`config.mk`:
```
export PLATFORM = ihp-sg13g2
export DESIGN_NAME = cdc_multi_sync
export DESIGN_NICKNAME = d
export VERILOG_FILES = /design/src/rtl/cdc_pkg.sv /design/src/rtl/cdc_sync_chan.sv /design/src/rtl/cdc_multi_sync.sv
export SDC_FILE = /design/constraint.sdc
export NUM_CORES = 1
export LEC_CHECK = 0
export ABC_CLOCK_PERIOD_IN_PS = 1000
export BUFFER_PORTS_ARGS = -buffer_cell sg13g2_buf_2
export CAP_MARGIN = 20
export CORE_AREA = 20 20 83 86
export CTS_CLUSTER_SIZE = 6
export DETAILED_ROUTE_END_ITERATION = 12
export DIE_AREA = 0 0 103 106
export SETUP_SLACK_MARGIN = 0.15
export SYNTH_ARGS = -nofsm -noshare
export SYNTH_HDL_FRONTEND = slang
export SYNTH_SLANG_ARGS = --single-unit
```
`constraint.sdc`:
```
create_clock -name Bclk -period 1 [get_ports Bclk]
set_clock_uncertainty 0.1 [all_clocks]
set_input_delay 0.05 -clock Bclk [delete_from_list [all_inputs] [get_ports Bclk]]
set_output_delay 0.05 -clock Bclk [all_outputs]
set_load 0.02 [all_outputs]
```
`src/rtl/cdc_pkg.sv`:
```
// Shared constants and elaboration helpers for the multi-bit CDC synchronizer.
// Provides the legal synchronizer depth range, a constant clog2 and the
// filter counter width calculation used by cdc_sync_chan.
package cdc_pkg;

    localparam int STAGES_MIN = 2;
    localparam int STAGES_MAX = 8;

    // Constant-evaluable ceil(log2(v)); returns 0 for v <= 1.
    function automatic int clog2(input int v);
        int r;
        r = 0;
        while ((1 << r) < v) begin
            r = r + 1;
        end
        return r;
    endfunction

    // Filter counter must hold 0..FILTER; never narrower than one bit so the
    // declaration stays legal even when FILTER is small.
    function automatic int cnt_width(input int filter);
        int w;
        w = clog2(filter + 1);
        return (w < 1) ? 1 : w;
    endfunction

    function automatic bit stages_legal(input int stages);
        return (stages >= STAGES_MIN) && (stages <= STAGES_MAX);
    endfunction

endpackage

```
`src/rtl/cdc_sync_chan.sv`:
```
// One synchronized channel: STAGES-deep flop chain, optional persistence
// filter, and registered edge detection producing rise/fall/change pulses.
// Ports: clk_i/rst_ni (dest clock, async active-low reset), din_i (async level),
// dout_o (synchronized level), rise_o/fall_o/chg_o (one-cycle pulses).
module cdc_sync_chan
    import cdc_pkg::*;
#(
    parameter int   STAGES    = 3,
    parameter int   FILTER    = 0,
    parameter logic RESET_VAL = 1'b0
) (
    input  logic clk_i,
    input  logic rst_ni,
    input  logic din_i,
    output logic dout_o,
    output logic rise_o,
    output logic fall_o,
    output logic chg_o
);

    if (!stages_legal(STAGES)) begin : g_bad_stages
        $error("cdc_sync_chan: STAGES=%0d outside legal range %0d..%0d",
               STAGES, STAGES_MIN, STAGES_MAX);
    end

    // Synchronizer chain: bit 0 is the metastability-exposed capture flop.
    logic [STAGES-1:0] sync_q;
    logic [STAGES-1:0] sync_d;
    logic              sync_last;
    logic              dout;
    logic              dout_dly_q;

    assign sync_d    = {sync_q[STAGES-2:0], din_i};
    assign sync_last = sync_q[STAGES-1];

    always_ff @(posedge clk_i or negedge rst_ni) begin
        if (!rst_ni) begin
            sync_q <= {STAGES{RESET_VAL}};
        end else begin
            sync_q <= sync_d;
        end
    end

    if (FILTER == 0) begin : g_no_filter
        assign dout = sync_last;
    end else begin : g_filter
        localparam int             CW       = cnt_width(FILTER);
        localparam logic [CW-1:0]  CNT_LAST = CW'(FILTER - 1);

        logic [CW-1:0] cnt_q;
        logic [CW-1:0] cnt_d;
        logic          filt_q;
        logic          filt_d;

        // cnt_q counts edges already seen with a differing value; the edge at
        // which it reads FILTER-1 is the FILTER-th consecutive one.
        always_comb begin
            cnt_d  = '0;
            filt_d = filt_q;
            if (sync_last != filt_q) begin
                if (cnt_q == CNT_LAST) begin
                    filt_d = sync_last;
                end else begin
                    cnt_d = cnt_q + 1'b1;
                end
            end
        end

        always_ff @(posedge clk_i or negedge rst_ni) begin
            if (!rst_ni) begin
                cnt_q  <= '0;
                filt_q <= RESET_VAL;
            end else begin
                cnt_q  <= cnt_d;
                filt_q <= filt_d;
            end
        end

        assign dout = filt_q;
    end

    always_ff @(posedge clk_i or negedge rst_ni) begin
        if (!rst_ni) begin
            dout_dly_q <= RESET_VAL;
        end else begin
            dout_dly_q <= dout;
        end
    end

    // Pulses are combinational from dout so they coincide with the new level.
    assign dout_o = dout;
    assign rise_o = dout & ~dout_dly_q;
    assign fall_o = ~dout & dout_dly_q;
    assign chg_o  = rise_o | fall_o;

endmodule

```
`src/rtl/cdc_multi_sync.sv`:
```
// WIDTH independent destination-domain synchronizers with optional filter and
// edge pulses. No cross-channel coherency: use only for slow control bits.
// Ports: Bclk (dest clock), reset (async active-low), din (async levels),
// dout (synchronized levels), rise/fall/chg (one-cycle per-channel pulses).
module cdc_multi_sync
    import cdc_pkg::*;
#(
    parameter int               WIDTH     = 4,
    parameter int               STAGES    = 3,
    parameter int               FILTER    = 0,
    parameter logic [WIDTH-1:0] RESET_VAL = '0
) (
    input  logic             Bclk,
    input  logic             reset,
    input  logic [WIDTH-1:0] din,
    output logic [WIDTH-1:0] dout,
    output logic [WIDTH-1:0] rise,
    output logic [WIDTH-1:0] fall,
    output logic [WIDTH-1:0] chg
);

    if (WIDTH < 1) begin : g_bad_width
        $error("cdc_multi_sync: WIDTH=%0d must be >= 1", WIDTH);
    end

    if (!stages_legal(STAGES)) begin : g_bad_stages
        $error("cdc_multi_sync: STAGES=%0d outside legal range %0d..%0d",
               STAGES, STAGES_MIN, STAGES_MAX);
    end

    for (genvar i = 0; i < WIDTH; i++) begin : g_chan
        cdc_sync_chan #(
            .STAGES    (STAGES),
            .FILTER    (FILTER),
            .RESET_VAL (RESET_VAL[i])
        ) u_chan (
            .clk_i  (Bclk),
            .rst_ni (reset),
            .din_i  (din[i]),
            .dout_o (dout[i]),
            .rise_o (rise[i]),
            .fall_o (fall[i]),
            .chg_o  (chg[i])
        );
    end

endmodule

```
# After elaboration in Yosys (flattened, before gate mapping)
# Index checks and enable logic that the tools add are counted.
[totals]
reg_bits = 16
latch_bits = 0
mem_bits_rw = 0
rom_bits = 0
input_bits = 6
out_inout_bits = 16
word_cells = 28
mem_count = 0
[classes]
addsub = 0
multipliers = 0
div_mod_pow = 0
n_lt_le_gt_ge = 0
eq_ne = 0
shift = 0
mux = 0
n_bitwise = 20
reduce_logical = 0
[op_table]
columns = ["op", "n"]
rows = [
  ["1-bit bitwise AND", 8],
  ["1-bit NOT", 8],
  ["1-bit bitwise OR", 4],
]

# Logic depth before layout (Yosys ltp)
# Gate-level depths: netlist (run 1).
[depth]
ltp_word = 3
ltp_mapped = 2
mapped_depth_nobuf = 1

# Modules after synthesis
# Synthesis (run 1) repeated with hierarchy kept, for this count alone.
[hier_totals]
cells_unflattened = 28
hier_area_um2 = 914.5
[by_module_without_submodules]
columns = ["mod", "n_inst", "cells_per_inst", "area_each_um2", "seq_area_each_um2"]
rows = [
  ["cdc_sync_chan", 4, 7, 228.6, 196.0],
]

# Worst setup path before layout (run 1)
# Ideal clock, no wire load.
[synth_path]
path_type = "reg2out"
start = "register g_chan[2].u_chan.sync_q[2]"
end = "output port chg[2]"
arrival_time_ps = 411
required_time_ps = 850
setup_slack_ps = 439
stages_incl_launch_ff = 3
path_buffers = 1
path_cell_list = "dfrbpq_1 -> xor2_1 -> buf_1"
[synth_via]
elab_chain_len = 3
elab_cells_between_ends = 4
cone_classes = "4 x bitwise"
[synth_rtl]
columns = ["element", "line", "rtl"]
rows = [
  ["from (decl)", "cdc_sync_chan.sv:27", "logic [STAGES-1:0] sync_q;"],
  ["from (signal assigned)", "cdc_sync_chan.sv:38", "sync_q <= {STAGES{RESET_VAL}};"],
  ["from (signal assigned)", "cdc_sync_chan.sv:40", "sync_q <= sync_d;"],
  ["1-bit NOT", "cdc_sync_chan.sv:93", "assign fall_o = ~dout & dout_dly_q;"],
  ["1-bit bitwise AND", "cdc_sync_chan.sv:93", ""],
  ["1-bit bitwise OR *", "cdc_sync_chan.sv:94", "assign chg_o = rise_o | fall_o;"],
  ["to (decl)", "cdc_multi_sync.sv:19", "output logic [WIDTH-1:0] chg"],
]
# Mark *: on every way between the ends. The rest lies on a longest branch, timed or not.

==> results.md, run 1 <==
- The initial cell density of the core is 0.273.
- Across every metal layer, demand over resource in global routing totals 0.0213.
- Counting buffers and inverters, the worst setup path is 3 cells deep.
- The die height is 106 um.
- The total count of hold-check failures in the final report is 0.
- The relative contribution of combinational cells to total power is 0.079.
- In this run the core area contains 16 standard-cell rows.
- Setup violations remaining at the end of the flow were counted as 0.
- The placer's final routability congestion estimate is 0.501.
- The gate count of the mapped netlist is 44.
- The H-tree was split into 2 levels.
- The detailed router placed 294 vias in this run.
- 0 antenna diodes ended up in the layout.
- For the worst flop-to-flop path, the logic depth is 0.
- Entering global routing, the biggest net connects 8 pins.
- The via count normalized by instance count is 4.82.
- The average routed wire per standard cell is around 23 um.
- The synthesized design spends more area on one cell type than any other, namely sg13g2_dfrbpq_1.
- The worst pin sits at a relative slew slack of 0.927.
- The signal arrival time at the worst endpoint is 0.70 ns.
- The maximum vdd ir drop is between 2 and 2.5 mV.
- The worst register-to-register path begins at g_chan[0].u_chan.sync_q[2].
- The maximum operating frequency is 1260 MHz.
- The worst setup path startpoint is reset.
- The slack of the worst reg-to-reg path is 0.55 ns.
- The number of buffers inserted during clock tree synthesis is 5.
- The run finished with clean final reports.
- The CTS tree is built.
- The number of buffers and inverters on the critical path is 3.
- The number of register bits inferred by synthesis is 16.
- For this run, design rule violations remaining after detail routing come to 0.
- For this run, the number of Yosys warnings is 1.
- In the final timing run, aggregate negative setup slack is 0 ns.
- Of the total power, the share spent switching nets is 0.153.
- For this design the ratio of total power to cell area is 964 nW/um^2.
- The post-synth net total is 50.
- The share of total power in sequential cells is 0.734.
- The period utilization is 0.795.
- The tool flagged a number of max-cap violations equal to 0.
- The first routing iteration left 13 violations.
- The HPWL after detailed placement is 1130 um.
- The category of the worst setup path launch point is an input port.
- Counting tap cells, the placed design contains a total of 51 instances.
- The count of pins over their slew limit is 0.
- The number of iterations in the first detailed-routing pass is 3.
- The count of distinct cell types in the synthesized netlist is 4.
- The area of the core region is 3770 sq um.
- The analysis attributes to net switching a power of 184 uW.
- The endpoint required time on the critical path is around 0.9 ns.
- The count of buffers inserted at the top-level ports is 21.
- The share of cells above drive strength 1 is 0.475.
- The final core utilization is 0.332.
- The initial antenna violation count is 0.
- The slowest cell on the critical path is sg13g2_dlygate4sd3_1.
- At the later pin of the worst-skew pair, clock insertion delay measures 0.18 ns.
- In this run the remaining antenna-violating nets after routing total 0.
- The synthesis-to-layout area growth is 21.5%.
- The clock period minus worst slack is around 0.79 ns.
- During tapcell insertion the tool placed 0 well taps.
- The non-filler instance count after layout is 61.
- Of the post-synthesis cell area, the dominant cell type holds 0.761.
- The netlist area before placement is 1030 sq um.
- The total overflow left after global routing is 0.
- The worst hold path belongs to the class reg2reg.
- The maximum clock insertion buffer count is 2.
- The power consumption is ~1.2 mW.
- After filler insertion, the fill cell instance count of the layout stands at 245.
- A synthesized cell averages 23.4 sq um.
- The first global-routing pass estimated approximately 2200 um of wire.
- The number of ports placed on the die boundary is 22.
- The capture point of the worst path is g_chan[2].u_chan.dout_dly_q.
- Of the total power, the clock network draws 0.186.
- The signal on the critical path passes through dlygate4sd3_1, buf_2, buf_1.
- By area the synthesized netlist is led by sg13g2_dfrbpq_1 76%, sg13g2_buf_1 11%, sg13g2_nor2b_1 7.0%, sg13g2_xor2_1 5.6%.
- The register clock-pin slew on the reported worst setup and hold paths is 0.05 ns.
- The tree is rooted in a sg13g2_buf_2.
- The max-fanout violation count came to 0.
- The internal portion of the total power is 1.02 mW.
- The TritonCTS sink count is 16.
- The largest single stage delay on the critical path is 0.34 ns.
- The proportion of synthesized chip area in sequential cells is 0.761.
- The worst setup path is captured at an asynchronous set/reset pin.
- The critical setup path kind is in2async.
- For this design the static power due to leakage is 165 nW.
- At the pin with the least slew margin, the transition time is 0.184 ns.
- The largest fanout on the critical path is 7.
- The cell family contributing the most delay on the critical path is buffers and inverters.
- For this run, the post-layout net count is 69.
- The worst register-to-register path ends at g_chan[0].u_chan.dout_dly_q.
- Setup repair after global routing left no endpoint under its margin.
- The routed wire length is 1420 um.
- The floorplan step defined a die boundary enclosing 10,900 sq um.
- The number of global-route vias before repair came to 330.
- The horizontal die dimension is 103 um.
## registers in the layout, indices dropped and copies added, names as in the netlist
name and flops:
g_chan.u_chan.dout_dly_q 4, g_chan.u_chan.sync_q 12
## worst min path at each step
stage,from,endpoint,slack [ns],cells after the start
floorplan,din[0],g_chan[0].u_chan.sync_q[0],-0.02,0
global placement,din[3],g_chan[3].u_chan.sync_q[0],0.04,1
detailed placement,din[3],g_chan[3].u_chan.sync_q[0],0.04,1
CTS,g_chan[3].u_chan.sync_q[1],g_chan[3].u_chan.sync_q[2],0.1,0
global route,g_chan[3].u_chan.sync_q[1],g_chan[3].u_chan.sync_q[2],0.10,0
finish,g_chan[0].u_chan.sync_q[0],g_chan[0].u_chan.sync_q[1],0.1,0
## layout by cell type (no fill, tap or decap)
cell / count
sg13g2_dfrbpq_1: 13
sg13g2_buf_1: 2
sg13g2_dlygate4sd3_1: 5
sg13g2_buf_2: 26
sg13g2_nor2b_1: 8
sg13g2_xor2_1: 4
sg13g2_dfrbpq_2: 3
## area by class of cell
cell class                      instances  area, sq um  area share
Timing Repair Buffer                   28          287       0.229
Multi-Input combinational cell         12          131       0.104
Clock buffer                            5         45.4      0.0362
Sequential cell                        16          789       0.630
## Yosys cell counts
master,number
sg13g2_buf_1,16
sg13g2_dfrbpq_1,16
sg13g2_nor2b_1,8
sg13g2_xor2_1,4
## power groups by stage
| stage | clock network [mW] | registers, mW | logic (mW) |
|---|---|---|---|
| after floorplan | 0 | 0.890 | 0.0552 |
| after global placement | 0 | 0.892 | 0.0857 |
| after detailed placement | 0 | 0.893 | 0.0868 |
| after CTS | 0.236 | 0.883 | 0.0987 |
| after global routing | 0.265 | 0.887 | 0.104 |
| final | 0.225 | 0.886 | 0.0957 |
## layer usage
metal   global-route usage  vias up  routed length [um]
Metal1                   -      167                   -
Metal4                   0        0                   0
Metal2              0.0552      127                 768
Metal5                   0        -                   0
Metal3              0.0332        0                 652
## kinds of logic (layout without fill, tap and decap cells)
kind of cell | count (synthesis) | in the layout | synth area share
and+or+nand+nor | 8 | 8 | 0.0704
buffers and inverters | 16 | 33 | 0.113
DFF | 16 | 16 | 0.761
xor gates and xnor gates | 4 | 4 | 0.0563
## through the flow
stage	hold WS [ns]	setup slack, ns	cell area [sq um]
floorplan	-0.0178	0.439	1030
CTS	0.0970	0.184	1250
global route	0.101	0.152	1250
finish	0.0960	0.205	1250
global placement	0.0419	0.372	1120
detailed placement	0.0415	0.369	1120
## timing repair
item,4_1_cts,5_1_grt
setup buffers,0,0
setup endpoints to repair,0,5
resized for setup,0,3
hold buffers,5,0
hold endpoints to repair,8,0
No activity file was read; power rests on OpenSTA's default activity.
==> inputs of run 2 (changes only) <==
--- a/config.mk
+++ b/config.mk
@@ -5,7 +5,7 @@
 export SDC_FILE = /design/constraint.sdc
 export NUM_CORES = 1
 export LEC_CHECK = 0
-export ABC_CLOCK_PERIOD_IN_PS = 1000
+export ABC_CLOCK_PERIOD_IN_PS = 800
 export BUFFER_PORTS_ARGS = -buffer_cell sg13g2_buf_2
 export CAP_MARGIN = 20
 export CORE_AREA = 20 20 83 86
==> constraint.sdc (replaced) <==
create_clock -name Bclk -period 0.8 [get_ports Bclk]
set_clock_uncertainty 0.1 [all_clocks]
set_input_delay 0.04 -clock Bclk [delete_from_list [all_inputs] [get_ports Bclk]]
set_output_delay 0.04 -clock Bclk [all_outputs]
set_load 0.02 [all_outputs]
==> run 2 against run 1 <==
The run now ends with negative hold slack unresolved. Register-to-register slack worse by 0.31 ns. First-iteration DRC count is 15% higher. Combinational power is 76% higher. Utilization is 5.7 points higher. Die area stayed put. Via count grew 6.8%. Global-route usage grew 0.077 points. Cell area increased by 17%. Largest power group unchanged.
==> results.md, run 2 (synthesized netlist as in run 1, its figures left out) <==
- The power density relative to cell area is 1070 nW/um^2 (+11%).
- The path class of the lowest-slack min-delay path is in2async.
- The remaining antenna violation count after routing is 0 (unchanged).
- The signal arrival time at the worst endpoint is 0.64 ns (-0.06 ns).
- The area of the die is 10,900 sq um (unchanged).
- The routed via count is 314 (+6.8%).
- The area growth from synthesis to layout is 42.4%.
- The placer's final routability congestion estimate came to 0.501 (unchanged).
- The remaining global-route overflow is 0 (unchanged).
- The number of violations reported at the end of detailed-routing iteration 0 came to 15 (+2).
- The average routed wire per standard cell is 23.3 um (+0.15%).
- The HPWL after detailed placement is 1150 um (+2.1%).
- The number of nets in the layout is 75 (+8.7%).
- The maximum vdd ir drop came to 4.55 mV (+83%).
- The cell-internal power came to 1.33 mW (+30%).
- The max-capacitance violation count is 0 (unchanged).
- Setup repair after global routing could not meet its margin everywhere.
- The most common library cell in the layout ignoring fill and taps is sg13g2_buf_2.
- The count of buffers inserted at the top-level ports is 21 (unchanged).
- The category of the worst setup path launch point is a flop.
- The initial cell density of the core is 0.273 (unchanged).
- The global routing usage summed across all routing layers is 0.0221 (+0.000771).
- The fraction of power spent switching nets is 0.154 (+0.00167).
- The diode insertion count for antenna repair was 0 (unchanged).
- The largest registers in the layout are g_chan.u_chan.sync_q x12, g_chan.u_chan.dout_dly_q x4.
- The worst hold margin is -0.0150 ns (-0.111 ns).
- The routed wire length is 1560 um (+10%).
- The run finished, with violations left.
- The relative contribution of combinational cells to total power is 0.107 (+0.028).
- The largest net degree at the start of global routing is 8 (unchanged).
- The total negative slack came to 0 ns (unchanged).
- The number of buffers inserted during clock tree synthesis is 5 (unchanged).
- The share of total power in sequential cells is 0.712 (-0.022).
- The total count of hold-check failures in the final report was 5 (+5).
- The maximum operating frequency is 1280 MHz.
- The via count normalized by instance count came to 4.69 (-2.8%).
- The minimum setup slack in the final design is 0.0205 ns (-0.185 ns).
- The max-fanout violation count is 0 (unchanged).
- The post-route cell area is 1470 sq um (+17%).
- The leakage power is 158 nW (-4.6%).
- The CTS tree is built.
- The endpoint required time on the critical path came to 0.66 ns (-0.25 ns).
- The first-pass GRT wire length is 2270 um (+3.0%).
- The clock latency reported for the late side of the worst-skew pair is 0.18 ns (about the same).
- The relative max-transition margin is 0.958 (+0.0310).
- The flip-flop count of the largest register, all copies and words added was 12 (unchanged).
- The minimum setup slack after placement is 0.200 ns (-0.169 ns).
- The H-tree level count was 2 (unchanged).
- The number of tap cells inserted came to 0 (unchanged).
- The number of ports placed on the die boundary was 22 (unchanged).
- The register clock-pin slew on the reported worst setup and hold paths is 0.05 ns (about the same).
- The largest fanout on the critical path is 5 (-2).
- The slack of the worst reg-to-reg path was 0.24 ns (-0.31 ns).
- The die height is 106 um (unchanged).
- Of the available clock period, the critical path in the final layout requires 0.974.
- The clock period minus worst slack is ~0.78 ns.
- The post-route DRC violation count is 0 (unchanged).
- The clock tree root driver cell is sg13g2_buf_2.
- The critical path endpoint category is a primary output.
- The power spent charging and discharging nets is 242 uW (+31%).
- The number of rows in the core area is 16 (unchanged).
- The part of the power in the clock network was 0.181 (-0.005).
- The final-report setup violation count came to 0 (unchanged).
- The largest register by flop count is g_chan.u_chan.sync_q.
- The final reports fail on negative hold slack.
- The setup path with the least slack is of type reg2out.
- The number of hold buffers added after cts is 4 (-1).
- The count of pins over their slew limit is 0 (unchanged).
- The initial antenna violation count is 0 (unchanged).
- The number of global-route vias before repair came to 347 (+5.2%).
- The maximum clock insertion buffer count was 2 (unchanged).
- The horizontal die dimension is 103 um (unchanged).
- The transition time of the tightest slew-check pin was 0.106 ns (-0.0777 ns).
- The share of cells above drive strength 1 came to 0.612 (+0.137).
- The area of the core region is 3770 sq um (unchanged).
- The area of placed instances is 1120 sq um (+0.16%).
- The power consumption is 1.57 mW (+30%).
- The number of iterations in the first detailed-routing pass is 2 (-1).
- In the layout the commonest cells are 20 x sg13g2_buf_2, 8 x sg13g2_dfrbpq_2, 8 x sg13g2_dfrbpq_1, 8 x sg13g2_buf_8, 6 x sg13g2_buf_1.
- The TritonCTS sink count is 16 (unchanged).
==> run 2: cell types whose count changed in the layout (fill, tap and decap cells not counted), sizes merged <==
| cell | change |
|---|---|
| dlygate4sd3 | -1 |
| buf | +7 |
==> run 2: power groups by stage <==
stage / Combinational [mW] / Sequential (mW) / Clock [mW]
after floorplan: 0.0690 / 1.11 / 0
after global placement: 0.108 / 1.11 / 0
after detailed placement: 0.109 / 1.12 / 0
after CTS: 0.135 / 1.11 / 0.296
after global routing: 0.180 / 1.12 / 0.333
final: 0.168 / 1.12 / 0.283
==> run 2: routing by layer <==
| metal | GRT usage | routed length [um] | vias to the layer above |
|---|---|---|---|
| Metal5 | 0 | 0 | - |
| Metal4 | 0 | 0 | 0 |
| Metal3 | 0.0355 | 694 | 0 |
| Metal2 | 0.0556 | 868 | 136 |
| Metal1 | - | - | 178 |
==> run 2: worst max-delay path: stages (launching register included) <==
cell and delay [ns]:
sg13g2_dfrbpq_2 0.23, sg13g2_xor2_1 0.12, sg13g2_buf_2 0.12
==> run 2: final timing paths <==
kind	startpoint	end	depth (start not counted)
min reg2reg	g_chan[3].u_chan.sync_q[0]	g_chan[3].u_chan.sync_q[1]	0
max	g_chan[0].u_chan.sync_q[2]	chg[0]	2
min	reset	g_chan[0].u_chan.sync_q[2]	1
max in group asynchronous	reset	g_chan[2].u_chan.sync_q[0]	2
max reg2reg	g_chan[2].u_chan.sync_q[2]	g_chan[2].u_chan.dout_dly_q	2
min in group Bclk	g_chan[3].u_chan.sync_q[0]	g_chan[3].u_chan.sync_q[1]	0
==> run 2: layout make-up <==
type | count | area [sq um]
clock buffers | 5 | 45.4
fillers | 230 | 2310
multi-input cells | 12 | 145
flip-flops and latches | 16 | 798
repair buffers | 34 | 479
==> run 2: what timing repair did <==
action / CTS / global route
setup buffers: 4 / 3
pin swaps: 0 / 2
setup endpoints to repair: 16 / 16
hold endpoints to repair: 9 / 5
gates resized for setup: 10 / 14
==> run 2: per-stage QoR <==
| stage | cells | utilization | hold WS (ns) |
|---|---|---|---|
| floorplan | 44 | - | -0.0278 |
| global placement | 51 | 0.297 | 0.0319 |
| detailed placement | 51 | 0.297 | 0.0311 |
| CTS | 64 | 0.346 | -0.0157 |
| global route | 67 | 0.389 | -0.0269 |
| finish | 67 | 0.389 | -0.0150 |
==> inputs of run 3 (changes only) <==
--- a/config.mk
+++ b/config.mk
@@ -5,7 +5,7 @@
 export SDC_FILE = /design/constraint.sdc
 export NUM_CORES = 1
 export LEC_CHECK = 0
-export ABC_CLOCK_PERIOD_IN_PS = 800
+export ABC_CLOCK_PERIOD_IN_PS = 900
 export BUFFER_PORTS_ARGS = -buffer_cell sg13g2_buf_2
 export CAP_MARGIN = 20
 export CORE_AREA = 20 20 83 86
==> constraint.sdc (replaced) <==
create_clock -name Bclk -period 0.9 [get_ports Bclk]
set_clock_uncertainty 0.1 [all_clocks]
set_input_delay 0.045 -clock Bclk [delete_from_list [all_inputs] [get_ports Bclk]]
set_output_delay 0.045 -clock Bclk [all_outputs]
set_load 0.02 [all_outputs]
==> run 3 against run 2 <==
The run now ends clean. Global-route usage rose by 0.058 points. Cell area fell by 7.4%. Total power fell by 13%. Critical path type unchanged. Largest cell class unchanged.
==> results.md, run 3 (synthesized netlist as in run 1, its figures left out) <==
- The HPWL after detailed placement was 1130 um (-2.3%).
- The endpoint required time on the critical path is 0.75 ns (+0.09 ns).
- The total of fill cells in the finished design was 241 (+4.8%).
- The initial antenna violation count was 0 (unchanged).
- The post-route DRC violation count was 0 (unchanged).
- The number of nets in the layout is 76 (+1.3%).
- The routed via count is 316 (+0.64%).
- The count of buffers inserted at the top-level ports is 21 (unchanged).
- The via count normalized by instance count is 4.65 (-0.84%).
- The total count of hold-check failures in the final report came to 0 (-5).
- The register with the most flip-flops in the final layout is g_chan.u_chan.sync_q.
- The first-pass GRT wire length was 2380 um (+4.8%).
- The number of ports placed on the die boundary is 22 (unchanged).
- The number of tap cells inserted was 0 (unchanged).
- The flip-flop count of the largest register, all copies and words added is 12 (unchanged).
- The global routing usage summed across all routing layers was 0.0226 (+0.000578).
- The category of the worst setup path launch point is a flop.
- The final-report setup violation count came to 0 (unchanged).
- The largest net degree at the start of global routing is 8 (unchanged).
- The largest registers in the layout are g_chan.u_chan.sync_q x12, g_chan.u_chan.dout_dly_q x4.
- The area of the die came to 10,900 sq um (unchanged).
- The largest fanout on the critical path is 5 (unchanged).
- The leakage power is 160 nW (+1.4%).
- The number of violations reported at the end of detailed-routing iteration 0 was 14 (-1).
- The clock latency reported for the late side of the worst-skew pair was 0.18 ns (about the same).
- The register clock-pin slew on the reported worst setup and hold paths was 0.05 ns (about the same).
- Leaving out fill and tap cells, the most frequent cell in the layout is sg13g2_buf_2.
- The power density relative to cell area was 1000 nW/um^2 (-5.9%).
- The number of buffers inserted during clock tree synthesis is 5 (unchanged).
- The average routed wire per standard cell was 22.9 um (-1.7%).
- The diode insertion count for antenna repair is 0 (unchanged).
- The signal arrival time at the worst endpoint is 0.61 ns (-0.03 ns).
- The run finished with clean final reports.
- The count of pins over their slew limit came to 0 (unchanged).
- The H-tree level count came to 2 (unchanged).
- The initial cell density of the core is 0.273 (unchanged).
- The routed wire length was 1560 um (-0.26%).
- The clock period minus worst slack is around 0.76 ns.
- The worst setup path is captured at a primary output.
- Leaving out fill and tap cells, the most frequent cells in the layout are 26 x sg13g2_buf_2, 8 x sg13g2_dfrbpq_2, 8 x sg13g2_dfrbpq_1, 7 x sg13g2_buf_1, 5 x sg13g2_dlygate4sd3_1.
- The maximum vdd ir drop is 4.36 mV (-4.1%).
- The die height came to 106 um (unchanged).
- The relative max-transition margin came to 0.947 (-0.0101).
- The area of the core region is 3770 sq um (unchanged).
- The number of global-route vias before repair is 355 (+2.3%).
- The number of iterations in the first detailed-routing pass is 2 (unchanged).
- The maximum clock insertion buffer count is 2 (unchanged).
- The number of rows in the core area was 16 (unchanged).
- The TritonCTS sink count is 16 (unchanged).
- The final core utilization is 0.360 (-0.0288).
- The total negative slack is 0 ns (unchanged).
- The max-capacitance violation count is 0 (unchanged).
- The transition time of the tightest slew-check pin is 0.132 ns (+0.0253 ns).
- The area growth from synthesis to layout is 31.9%.
- The worst hold margin is 0.0859 ns (+0.101 ns).
- The max-fanout violation count came to 0 (unchanged).
- Setup repair after global routing could not meet its margin everywhere.
- Of the available clock period, the critical path in the final layout requires 0.840.
- The remaining global-route overflow is 0 (unchanged).
- The placer's final routability congestion estimate is 0.501 (unchanged).
- The share of cells above drive strength 1 is 0.588 (-0.0237).
- The critical setup path kind is reg2out.
- The remaining antenna violation count after routing is 0 (unchanged).
- The path class of the lowest-slack min-delay path is in2async.
- The maximum operating frequency is 1320 MHz.
- In this run the clock root is driven by a sg13g2_buf_2.
- TritonCTS built the clock tree.
- The horizontal die dimension is 103 um (unchanged).
==> run 3: changes by cell type in the layout (fill, tap and decap cells not counted), sizes merged <==
cell         change
dlygate4sd3      +1
==> run 3: critical path: stages, from the launching register on <==
cell and delay, ns:
sg13g2_dfrbpq_2 0.21, sg13g2_xor2_1 0.11, sg13g2_buf_2 0.11
==> run 3: final timing paths <==
check,to,depth (start not counted),from,slack (ns)
worst max-delay path,chg[3],2,g_chan[3].u_chan.sync_q[2],0.14
worst min-delay path,g_chan[0].u_chan.sync_q[0],2,reset,0.09
worst max register to register,g_chan[2].u_chan.dout_dly_q,2,g_chan[2].u_chan.sync_q[2],0.35
worst min register to register,g_chan[0].u_chan.sync_q[2],0,g_chan[0].u_chan.sync_q[1],0.10
max in group asynchronous,g_chan[1].u_chan.sync_q[0],2,reset,0.28
min in group Bclk,g_chan[0].u_chan.sync_q[2],0,g_chan[0].u_chan.sync_q[1],0.10
==> run 3: what timing repair did <==
action,CTS,global route
cloned,0,0
hold buffers,5,0
setup buffers,3,4
gates resized for setup,6,9
pin swaps,0,2
endpoints found under the hold margin,8,0
endpoints found under the setup margin,12,13
==> run 3: area by class of cell <==
type,instances,area (sq um),area share
Clock buffer,5,45.4,0.0334
Sequential cell,16,798,0.587
Timing Repair Buffer,35,370,0.272
Multi-Input combinational cell,12,145,0.107
==> run 3: metrics by stage <==
step                      cells  worst slack (ns)  power (mW)  area (sq um)
after CTS                    64             0.127        1.36          1280
after detailed placement     51             0.297        1.09          1120
final                        68             0.144        1.37          1360
after global placement       51             0.324        1.09          1120
after global routing         68            0.0870        1.42          1360
after floorplan              44             0.344        1.05          1030
==> run 3: report_power, final <==
part | internal [mW] | switching, mW | total (mW)
Clock | 0.109 | 0.141 | 0.250
Combinational | 0.0679 | 0.0565 | 0.124
Sequential | 0.978 | 0.0129 | 0.991
==> run 3: routing by layer <==
metal / share of wire / vias to the layer above / GRT usage / wire [um]
Metal1: - / 180 / - / -
Metal2: 0.56 / 136 / 0.0575 / 867
Metal3: 0.44 / 0 / 0.0362 / 691
Metal4: 0 / 0 / 0 / 0
Metal5: 0 / - / 0 / 0
